==> config.mk <==
export PLATFORM = ihp-sg13g2
export DESIGN_NAME = ps2_mouse_init_seq
export DESIGN_NICKNAME = d
export VERILOG_FILES = /design/src/rtl/ps2_mouse_init_seq.sv
export SDC_FILE = /design/constraint.sdc
export NUM_CORES = 1
export LEC_CHECK = 0
export BUFFER_PORTS_ARGS = -buffer_cell sg13g2_buf_2
export CELL_PAD_IN_SITES_DETAIL_PLACEMENT = 0
export CELL_PAD_IN_SITES_GLOBAL_PLACEMENT = 1
export CORE_MARGIN = 20
export CORE_UTILIZATION = 43
export CTS_BUF_LIST = sg13g2_buf_8
export DETAILED_ROUTE_END_ITERATION = 6
export PLACE_DENSITY_LB_ADDON = 0.15
export SYNTH_ARGS = -nofsm -noshare
export SYNTH_HDL_FRONTEND = slang
export SYNTH_SLANG_ARGS = --single-unit
==> constraint.sdc <==
create_clock -name clk -period 1.8 [get_ports clk]
set_input_delay 0.36 -clock clk [delete_from_list [all_inputs] [get_ports clk]]
set_output_delay 0.36 -clock clk [all_outputs]
set_load 0.01 [all_outputs]
==> src/rtl/ps2_mouse_init_seq.sv <==
// ps2_mouse_init_seq: brings a PS/2 mouse from power-up to streaming mode
// (reset/BAT/ID, set sample rate, enable reporting), with resend handling,
// timeouts and bounded sequence retries, then forwards stream bytes.
//
// state    | meaning
// ---------+---------------------------------------------------------------
// PWR_WAIT | idle after reset for PWR_CYC cycles before the first command
// SEND     | one-cycle tx_req pulse with tx_payload selected by step
// WAIT_TX  | waiting for the transmit engine to report ack or error
// WAIT_RSP | collecting the response bytes of the current command
// STREAM   | init complete, received bytes forwarded to packet processing
// FAIL     | retries exhausted, waits for restart or reset
module ps2_mouse_init_seq #(
    parameter logic [7:0]  SAMPLE_RATE = 8'd100,
    parameter logic [31:0] PWR_CYC     = 32'd25_000_000,
    parameter logic [31:0] TIMEOUT_CYC = 32'd50_000_000,
    parameter int unsigned MAX_RETRY   = 3
) (
    input  logic       clk,
    input  logic       rstn,
    input  logic       restart,
    output logic       tx_req,
    output logic [7:0] tx_payload,
    input  logic       tx_valid,
    input  logic       tx_error,
    input  logic       rx_valid,
    input  logic [7:0] rx_payload,
    output logic       stream_en,
    output logic       pkt_vld,
    output logic [7:0] pkt_byte,
    output logic       init_done,
    output logic       init_fail,
    output logic [2:0] retry_cnt,
    output logic [2:0] state_o
);

    typedef enum logic [2:0] {
        S_PWR_WAIT = 3'd0,
        S_SEND     = 3'd1,
        S_WAIT_TX  = 3'd2,
        S_WAIT_RSP = 3'd3,
        S_STREAM   = 3'd4,
        S_FAIL     = 3'd5
    } state_t;

    localparam logic [2:0] MAX_R = 3'(MAX_RETRY);

    state_t      state_q, state_d;
    logic [1:0]  step_q, step_d;
    logic [1:0]  rsp_idx_q, rsp_idx_d;
    logic [2:0]  retry_q, retry_d;
    logic [2:0]  resend_q, resend_d;
    logic [31:0] cnt_q, cnt_d;
    logic [7:0]  payload_q, payload_d;
    logic        init_done_q, init_done_d;
    logic        pkt_vld_q, pkt_vld_d;
    logic [7:0]  pkt_byte_q, pkt_byte_d;

    logic        timeout;
    logic        retry_ev;
    logic        cnt_clr;
    logic [7:0]  rsp_exp;
    logic        rsp_last;

    function automatic logic [7:0] cmd_of(input logic [1:0] s);
        case (s)
            2'd0:    cmd_of = 8'hFF;
            2'd1:    cmd_of = 8'hF3;
            2'd2:    cmd_of = SAMPLE_RATE;
            default: cmd_of = 8'hF4;
        endcase
    endfunction

    // Sequencing: next state, step/response tracking, retries and cycle counter
    always_comb begin
        state_d     = state_q;
        step_d      = step_q;
        rsp_idx_d   = rsp_idx_q;
        retry_d     = retry_q;
        resend_d    = resend_q;
        init_done_d = init_done_q;
        payload_d   = payload_q;
        cnt_d       = cnt_q;
        cnt_clr     = 1'b0;
        retry_ev    = 1'b0;
        timeout     = (cnt_q == TIMEOUT_CYC - 32'd1);
        rsp_exp     = (rsp_idx_q == 2'd0) ? 8'hFA :
                      (rsp_idx_q == 2'd1) ? 8'hAA : 8'h00;
        // only the reset command has BAT and ID bytes after the ack
        rsp_last    = (step_q == 2'd0) ? (rsp_idx_q == 2'd2) : 1'b1;

        case (state_q)
            S_PWR_WAIT: begin
                if (cnt_q == PWR_CYC - 32'd1) state_d = S_SEND;
            end
            S_SEND: begin
                state_d = S_WAIT_TX;
            end
            S_WAIT_TX: begin
                if (tx_error) begin
                    retry_ev = 1'b1;
                end else if (tx_valid) begin
                    state_d   = S_WAIT_RSP;
                    rsp_idx_d = 2'd0;
                end else if (timeout) begin
                    retry_ev = 1'b1;
                end
            end
            S_WAIT_RSP: begin
                if (rx_valid) begin
                    if (rx_payload == rsp_exp) begin
                        resend_d = 3'd0;
                        if (rsp_last) begin
                            if (step_q == 2'd3) begin
                                state_d = S_STREAM;
                            end else begin
                                step_d  = step_q + 2'd1;
                                state_d = S_SEND;
                            end
                        end else begin
                            rsp_idx_d = rsp_idx_q + 2'd1;
                            cnt_clr   = 1'b1;
                        end
                    end else if (rx_payload == 8'hFE) begin
                        // the fourth consecutive resend request escalates
                        if (resend_q == 3'd3) begin
                            retry_ev = 1'b1;
                        end else begin
                            resend_d = resend_q + 3'd1;
                            state_d  = S_SEND;
                        end
                    end else begin
                        retry_ev = 1'b1;
                    end
                end else if (timeout) begin
                    retry_ev = 1'b1;
                end
            end
            default: ;
        endcase

        if (retry_ev) begin
            resend_d  = 3'd0;
            rsp_idx_d = 2'd0;
            if (retry_q == MAX_R) begin
                state_d = S_FAIL;
            end else begin
                retry_d = retry_q + 3'd1;
                step_d  = 2'd0;
                state_d = S_SEND;
            end
        end

        if (state_d == S_STREAM) init_done_d = 1'b1;

        if (restart) begin
            state_d     = S_SEND;
            step_d      = 2'd0;
            retry_d     = 3'd0;
            resend_d    = 3'd0;
            rsp_idx_d   = 2'd0;
            init_done_d = 1'b0;
        end

        // payload is latched on the way into SEND and held until the next SEND
        if (state_d == S_SEND) payload_d = cmd_of(step_d);

        if ((state_d != state_q) || cnt_clr) begin
            cnt_d = 32'd0;
        end else if (state_q inside {S_PWR_WAIT, S_WAIT_TX, S_WAIT_RSP}) begin
            cnt_d = cnt_q + 32'd1;
        end
    end

    // Stream forwarding: bytes arriving while already in STREAM, one cycle later
    always_comb begin
        pkt_vld_d  = rx_valid & (state_q == S_STREAM);
        pkt_byte_d = pkt_vld_d ? rx_payload : pkt_byte_q;
    end

    // State and datapath registers
    always_ff @(posedge clk or negedge rstn) begin
        if (!rstn) begin
            state_q     <= S_PWR_WAIT;
            step_q      <= 2'd0;
            rsp_idx_q   <= 2'd0;
            retry_q     <= 3'd0;
            resend_q    <= 3'd0;
            cnt_q       <= 32'd0;
            payload_q   <= 8'd0;
            init_done_q <= 1'b0;
            pkt_vld_q   <= 1'b0;
            pkt_byte_q  <= 8'd0;
        end else begin
            state_q     <= state_d;
            step_q      <= step_d;
            rsp_idx_q   <= rsp_idx_d;
            retry_q     <= retry_d;
            resend_q    <= resend_d;
            cnt_q       <= cnt_d;
            payload_q   <= payload_d;
            init_done_q <= init_done_d;
            pkt_vld_q   <= pkt_vld_d;
            pkt_byte_q  <= pkt_byte_d;
        end
    end

    assign tx_req     = (state_q == S_SEND);
    assign tx_payload = payload_q;
    assign stream_en  = (state_q == S_STREAM);
    assign init_fail  = (state_q == S_FAIL);
    assign pkt_vld    = pkt_vld_q;
    assign pkt_byte   = pkt_byte_q;
    assign init_done  = init_done_q;
    assign retry_cnt  = retry_q;
    assign state_o    = state_q;

endmodule

* Word-level counts from Yosys, hierarchy flattened
Cells that the tools add are included. W data, S select, Z words.
Cells by class: equality and inequality tests 26, multiplexer cells 59, $add $sub $neg 5, bitwise operators 1, reduce and logical (&&, ||, !) cells 16
Operators with widths (count):
- $mux W3 | 22
- $mux W32 | 2
- $add A32 B1 Y32 const B | 1
- $eq A32 B25 Y1 const B | 1
- $eq A32 B26 Y1 const B | 1
- $mux W2 | 15
- $ne A4 B4 Y1 const B | 6
- $pmux W8 S3 | 1
- $mux W8 | 2
- $mux W1 | 14
- $eq A3 B2 Y1 const B | 4
- $pmux W3 S4 | 1
- $eq A3 B3 Y1 const B | 3
- $reduce_bool A3 Y1 | 3
- $eq A8 B8 Y1 | 1
- $eq A8 B8 Y1 const B | 1
- $reduce_bool A4 Y1 | 2
- $add A3 B1 Y3 const B | 2
- $eq A2 B2 Y1 const B | 3
- $eq A3 B1 Y1 const B | 2
- $logic_not A2 Y1 | 3
- $reduce_and A6 Y1 | 1
- $reduce_bool A2 Y1 | 3
- $add A2 B1 Y2 const B | 2
- other kinds (10) | 11
Storage, ports and cells: word-level logic and storage cells 117, output and inout port bits 27, input port bits 14, flip-flop bits (word level) 63

* Depth between registers and ports, before layout
Gate-level depths: netlist of the first run.
depth in word-level cells 12, mapped depth 11, depth with buffers taken out 7

* Worst setup path before layout of the first run
No wires, ideal clock.
kind input to register, start point input port rx_payload[5], end point register cnt_q[0], setup time 126 ps, cell stages on the path 10, arrival 1587 ps, setup slack 87 ps, buffers on the path 3, required time 1674 ps, path through nor4_1 mux2_2 nand3_1 a221oi_1 buf_2 nand3_1 a221oi_1 buf_4 buf_8 nor3_1
Between the ends: longest elaborated chain between the ends 10
RTL lines:
- start: declaration | line 27 | input logic [7:0] rx_payload,
- $eq A8 B8 Y1 | line 124 | end else if (rx_payload == 8'hFE) begin
- $mux W3 / $mux W1 (equally long branches) | line 124
- $mux W3 / $mux W1 (equally long branches) | line 111 | if (rx_payload == rsp_exp) begin
- $mux W3 / $mux W1 (equally long branches) | line 110 | if (rx_valid) begin
- $pmux W3 S4 / $pmux W1 S2 (equally long branches) | line 92 | case (state_q)
- $mux W3 | line 142 | if (retry_ev) begin
- $mux W3 | line 156 | if (restart) begin
- $ne A3 B3 Y1 | line 168 | if ((state_d != state_q) || cnt_clr) begin
- $logic_or A1 B1 Y1 * | line 168
- $mux W32 / $reduce_bool A2 Y1 (equally long branches)
- end signal: assignment | line 200 | cnt_q <= cnt_d;
- end: declaration | line 53 | logic [31:0] cnt_q, cnt_d;
Mark *: on every way between the ends. The rest lies on a longest branch, timed or not. A chain may end at the register's enable or synchronous reset.

* Worst setup path after layout of the first run
start point input port rx_payload[1], end point register cnt_q[28]
The elaborated chain is that of the path after synthesis.

==> impl_metrics.csv, run 1 <==
group,metric,value,unit
global_route,grt_pass1_vias,2901,
global_route,grt.total_usage,6.57,%
setup_path,cp_slowest_cell,"a221oi_1",
sta,setup_violations,0,
floorplanning,die_h,158,um
power,leakagePower,414,nW
clock_network,clock_latency,220,ps
sta,slew_viol_final,0,
setup_path,max_stage_delay,260,ps
routing,num_vias,2823,
hold_path,hold_class,"reg2reg",
placed_design,port_buffers,40,
logic_synthesis,ys_ff_latch,60,
clock_network,clk_pin_slew_worst_paths,30,ps
floorplanning,initial_core_util,44.8,%
floorplanning,io_pins,41,
setup_path,cp_max_fo,8,
routing,avgViaCountPerCell,6.11,
sta,fmax,589,MHz
logic_synthesis,synthSimpleGateAreaFrac,28.4,%
logic_synthesis,yosys_warnings,1,
setup_path,worstSetupPathType,"in2reg",
logic_synthesis,syn-cell-area,0.00595,mm^2
sta,post-route-period-util,94.3,%
logic_synthesis,synth_cells,348,
power,p_per_area,438,mW/mm^2
power,irDropWorstVdd,6.31,mV
hold_path,holdPathStages,2,
setup_path,worstRegToRegCells,10,
logic_synthesis,synth_compound_area_share,3.87,%
placed_design,gpl.final_weighted_congestion,0.465,
setup_path,arrival,1800,ps
clock_network,cts_inserted_buffers,17,
setup_path,endpoint_kind,"flip-flop",
logic_synthesis,synth_top_cell_area_share,49.4,%
placed_design,place_area,0.00679,mm^2
floorplanning,die_area,0.0249,mm^2
clock_network,cts_hold_buf,0,
sta,min_period,1700,ps
sta,final.setup_skew,4.98,ps
routing,wire_per_inst,24.5,um
outcome,violations,"fanout limit",
setup_path,crit_path_start_kind,"input port",
logic_synthesis,synth_area_leader_cell,"dfrbpq_1",
global_route,antenna_found_initial,0,
clock_network,htreeDepth,4,
logic_synthesis,synth_area_leaders,"dfrbpq_1 (49%), nor3_1 (6.7%), mux2_1 (5.2%), xnor2_1 (4.4%), xor2_1 (3.4%)",
setup_path,crit_chain,"buf_2 > and4_1 > mux2_2 > nand3_1 > a221oi_1 > nand3_1 > a221oi_1 > buf_4 > buf_8 > nor3_1",
job,drv_cap,0,
routing,drt_first_iter_violations,107,
outcome,status,"finished, violations left",
routing,drc,0,
sta,worst_pin_slew,307,ps
clock_network,clockBufferDepth,2,
layout,final_util,54.6,%
layout,layout-drive-gt1-share,17.1,%
sta,maxSlewHeadroom,87.8,%
clock_network,root_buffer,"buf_8",
logic_synthesis,synth_comb_area_leader,"simple AND/OR/NAND/NOR gates",
logic_synthesis,synth_fp_nets,362,
clock_network,cts_tree,"built",
sta,rsz0062_at_grt,"no",
logic_synthesis,syn_area_per_cell,17.1,um^2
layout,final_area,0.00726,mm^2
placed_design,hpwl,8.98,mm
logic_synthesis,yosysSeqAreaShare,49.4,%
layout,nFillCells,750,
layout,diodes,0,
logic_synthesis,ys_types,31,
logic_synthesis,synthMuxAreaShare,5.85,%
layout,nets,474,
routing,drt-total-wl,11.3,mm
global_route,grt-ovfl-total,0,
routing,first_pass_iters,4,
floorplanning,rows,30,
clock_network,cts.sink_count,60,
floorplanning,tap_cells,0,
logic_synthesis,synthXorXnorAreaFrac,7.80,%
floorplanning,fp.dieW,158,um
global_route,grt_start_max_net_pins,17,
sta,fin_setup_tns,0,ps
sta,hold_violations,0,
floorplanning,core_area,0.0133,mm^2
layout,area_delta_synth_final,22.0,%
routing,final_antenna_net_count,0,
setup_path,cp_data_required_time,1900,ps
sta,drv_fanout,1,
global_route,grt_pass1_wl,18.2,mm
[cells in the mapped netlist]
cell       n
buf_2      3
and4_1     7
dfrbpq_1  60
a21oi_1    6
nand2b_1   6
or3_1      1
xor2_1    14
inv_1     17
and2_1     7
o21ai_1   12
nand3_1   12
buf_1     10
nor2b_1    7
nor3_2     1
a21o_1     1
mux2_1    17
or2_1      4
xnor2_1   18
or4_1      2
nor4_1    12
nor3_1    44
a22oi_1    1
nand2_1   26
buf_8      3
nand3b_1   4
mux2_2     2
buf_4      1
nand4_1   17
nor2_1    24
a221oi_1   3
and3_1     6
[power by group]
group	switching [W]	internal, W	total (W)
Clock	0.000389	0.000691	0.00108
Combinational	0.000143	0.000126	0.000269
Sequential	0.0000160	0.00182	0.00183
Total	0.000548	0.00263	0.00318
[sequential cells by signal, indices dropped and copies added (netlist names)]
signal and count:
pkt_byte 8, state_o 3, pkt_vld 1, resend_q 3, cnt_q 32, step_q 2
init_done 1, retry_cnt 3, rsp_idx_q 2, tx_payload 5
[worst max-delay path: cells and delay by family]
kind,cells,cell delay (ps)
AOI/OAI and AO/OA,2,480
buffers and inverters,3,370
muxes,1,130
and+or+nand+nor,4,450
[path summary, 6_finish.rpt]
kind	startpoint	to	slack [ps]
worst max-delay path	rx_payload[1]	cnt_q[28]$_DFFE_PN0P_	100
worst min-delay path	resend_q[2]$_DFFE_PN0P_	resend_q[2]$_DFFE_PN0P_	280
worst max register to register	cnt_q[3]$_DFFE_PN0P_	cnt_q[28]$_DFFE_PN0P_	100
worst min register to register	resend_q[2]$_DFFE_PN0P_	resend_q[2]$_DFFE_PN0P_	280
max in group asynchronous	rstn	rsp_idx_q[1]$_DFFE_PN0P_	960
min in group asynchronous	rstn	cnt_q[8]$_DFFE_PN0P_	370
[through the flow]
step	hold WS, ps	total power, W	worst slack (ps)	std cells
floorplan	254	0.00200	86.9	348
global placement	269	0.00211	-75.6	440
detailed placement	269	0.00212	-106	440
CTS	278	0.00320	19.9	461
global route	291	0.00328	2.09	462
finish	278	0.00318	102	462
[cell type report]
class	count	area [um^2]	share of cell area, %
clock inverter	4	21.8	0.300
sequential	60	2940	40.5
inverter	17	92.5	1.28
timing repair buffer	110	1040	14.3
multi-input combinational	254	2770	38.1
clock buffer	17	401	5.52
[cells in the final DEF (no fill, tap or decap)]
master    count
a21o_1        1
a21oi_1       6
a221oi_1      3
a22oi_1       1
and2_1        7
and3_1        6
and4_1        7
buf_1        54
buf_2        46
buf_4         1
buf_8        26
dfrbpq_1     60
inv_1        21
mux2_1       17
mux2_2        2
nand2_1      26
nand2b_1      6
nand3_1      12
nand3b_1      4
nand4_1      17
nor2_1       24
nor2b_1       7
nor3_1       44
nor3_2        1
nor4_1        9
nor4_2        3
o21ai_1      12
or2_1         4
or3_1         1
or4_1         2
xnor2_1      18
xor2_1       14
[layer usage]
metal   vias up  global-route usage, %  wire length (um)
Metal2     1291                   16.8              6200
Metal5        -                      0                 0
Metal3       32                   10.1              4930
Metal1     1500                      -                 -
Metal4        0                  0.168               202
[repair_timing]
action                                  in CTS  in global routing
gates resized for setup                      0                  3
hold endpoints to repair                     0                  0
endpoints found under the setup margin       0                 34
setup buffers                                0                  1
[logic make-up (layout without fill, tap and decap cells)]
logic type	after synthesis	in the layout
buffers and inverters	34	148
muxes	19	19
xor gates and xnor gates	32	32
AOI/OAI and AO/OA	23	23
and+or+nand+nor	180	180
DFF	60	60
Note: power is estimated with default switching activity, not from simulation.
==> inputs of run 2 (changes only) <==
Settings changed: MAX_ROUTING_LAYER from default to Metal4.
==> impl_metrics.csv, run 2 (synthesis gave the netlist of run 1 again) <==
group,metric,value,unit
clock_network,htreeDepth,4,
power,p_sw,0.000548,W
global_route,globalRoutemetal4Util,0.168,%
clock_network,root_buffer,"buf_8",
layout,diodes,0,
sta,worst_pin_slew,306,ps
power,power_frac_seq,57.6,%
placed_design,dp_cells,440,
floorplanning,fp.dieW,158,um
layout,final_common_cell,"dfrbpq_1",
sta,post-route-period-util,94.5,%
routing,drt_first_iter_violations,107,
floorplanning,core_area,0.0133,mm^2
setup_path,endpoint_kind,"flip-flop",
placed_design,port_buffers,40,
routing,final_antenna_net_count,0,
floorplanning,tap_cells,0,
setup_path,cp_max_fo,8,
global_route,grt_util_metal2,16.6,%
clock_network,clock_latency,220,ps
sta,slew_viol_final,0,
layout,nets,474,
sta,hold_violations,0,
power,p_per_area,438,mW/mm^2
setup_path,cp_slowest_cell,"a221oi_1",
placed_design,hpwl,8.98,mm
floorplanning,initial_core_util,44.8,%
global_route,grt.total_usage,9.10,%
power,p_sw_share,17.2,%
floorplanning,rows,30,
layout,mostFrequentLayoutCells,"dfrbpq_1 (60), buf_1 (54), buf_2 (46), nor3_1 (44)",
clock_network,cts_inserted_buffers,17,
layout,largest_reg_flops,32,
layout,area_delta_synth_final,22.0,%
clock_network,clk_pin_slew_worst_paths,30,ps
layout,multi_input_area,0.00277,mm^2
job,drv_cap,0,
power,intPower,0.00263,W
setup_path,crit_path_start_kind,"flip-flop",
routing,wire_per_inst,24.5,um
power,combPwrFrac,8.5,%
layout,layout-drive-gt1-share,17.1,%
clock_network,cts_tree,"built",
placed_design,gpl.final_weighted_congestion,0.569,
clock_network,cts_hold_buf,0,
outcome,violations,"fanout limit",
global_route,antenna_found_initial,0,
setup_path,cp_data_required_time,1900,ps
layout,final_util,54.6,%
power,irDropWorstVdd,6.31,mV
layout,final_cells,462,
hold_path,hold_class,"reg2reg",
sta,maxSlewHeadroom,87.8,%
routing,drt-total-wl,11.3,mm
global_route,grt-ovfl-total,0,
layout,top_register,"cnt_q",
sta,final.setup_skew,5.39,ps
setup_path,worstSetupPathType,"reg2reg",
sta,rsz0062_at_grt,"no",
sta,drv_fanout,1,
outcome,status,"finished, violations left",
power,power.total,0.00318,W
global_route,grt_pass1_vias,2924,
floorplanning,die_h,158,um
routing,drc,0,
power,p_clk_share,33.9,%
setup_path,arrival,1800,ps
clock_network,cts.sink_count,60,
global_route,busiest_layer,"Metal2",
global_route,grt_pass1_wl,18.2,mm
routing,avgViaCountPerCell,6.18,
global_route,gr-usage-metal3,10.2,%
power,leakagePower,414,nW
floorplanning,die_area,0.0249,mm^2
floorplanning,io_pins,41,
routing,num_vias,2857,
sta,fmax,588,MHz
layout,nFillCells,750,
routing,first_pass_iters,4,
global_route,grt_start_max_net_pins,17,
sta,min_period,1700,ps
clock_network,clockBufferDepth,2,
layout,regArea,0.00294,mm^2
setup_path,crit_chain,"and4_1 > nand3_1 > nor3_1 > buf_2 > a221oi_1 > and2_1 > a221oi_1 > buf_4 > buf_8 > nor3_1",
sta,setup_violations,0,
setup_path,max_stage_delay,220,ps
==> run 2: routing by layer <==
layer	wire length, um	part of all wire (%)
Metal2	6040	53
Metal4	266	2.4
Metal5	0	0
Metal3	5000	44
==> run 2: path summary, 6_finish.rpt <==
path,from,to,slack (ps),cells after the start
worst max-delay path,cnt_q[3]$_DFFE_PN0P_,cnt_q[28]$_DFFE_PN0P_,100,10
worst min-delay path,resend_q[2]$_DFFE_PN0P_,resend_q[2]$_DFFE_PN0P_,280,2
worst max register to register,cnt_q[3]$_DFFE_PN0P_,cnt_q[28]$_DFFE_PN0P_,100,10
worst min register to register,resend_q[2]$_DFFE_PN0P_,resend_q[2]$_DFFE_PN0P_,280,2
max in group asynchronous,rstn,rsp_idx_q[1]$_DFFE_PN0P_,960,3
min in group asynchronous,rstn,cnt_q[8]$_DFFE_PN0P_,370,1
==> run 2: through the flow <==
stage / area, um^2 / setup slack [ps] / hold slack (ps) / setup TNS (ps)
2_1_floorplan: 5950 / 86.9 / 254 / 0
3_3_place_gp: 6790 / -75.6 / 269 / -2050
3_5_place_dp: 6790 / -106 / 269 / -2920
4_1_cts: 7220 / 19.9 / 278 / 0
5_1_grt: 7260 / 2.23 / 292 / 0
6_report: 7260 / 98.9 / 279 / 0
==> run 2: worst max-delay path: cells and delay by family (launching register included) <==
family	cells	cell delay, ps
compound gates	2	350
buf+inv	3	410
flops	1	210
simple gates	5	600
==> run 2: what timing repair did <==
item                                    4_1_cts  5_1_grt
hold endpoints to repair                      0        0
resized for setup                             0        3
endpoints found under the setup margin        0       34
setup buffers                                 0        1
==> run 2: power groups by stage <==
stage,Clock [W],Sequential (W),Combinational [W]
3_3_place_gp,0,0.00185,0.000267
3_5_place_dp,0,0.00185,0.000269
5_1_grt,0.00116,0.00183,0.000294
6_report,0.00108,0.00183,0.000270
4_1_cts,0.00110,0.00183,0.000269
2_1_floorplan,0,0.00185,0.000158
==> run 2: area by class of cell <==
type / instances / area share (%)
flip-flops and latches: 60 / 40.5
multi-input cells: 254 / 38.1
repair buffers: 110 / 14.3
clock buffers: 17 / 5.52
inverters: 17 / 1.28
clock inverters: 4 / 0.300
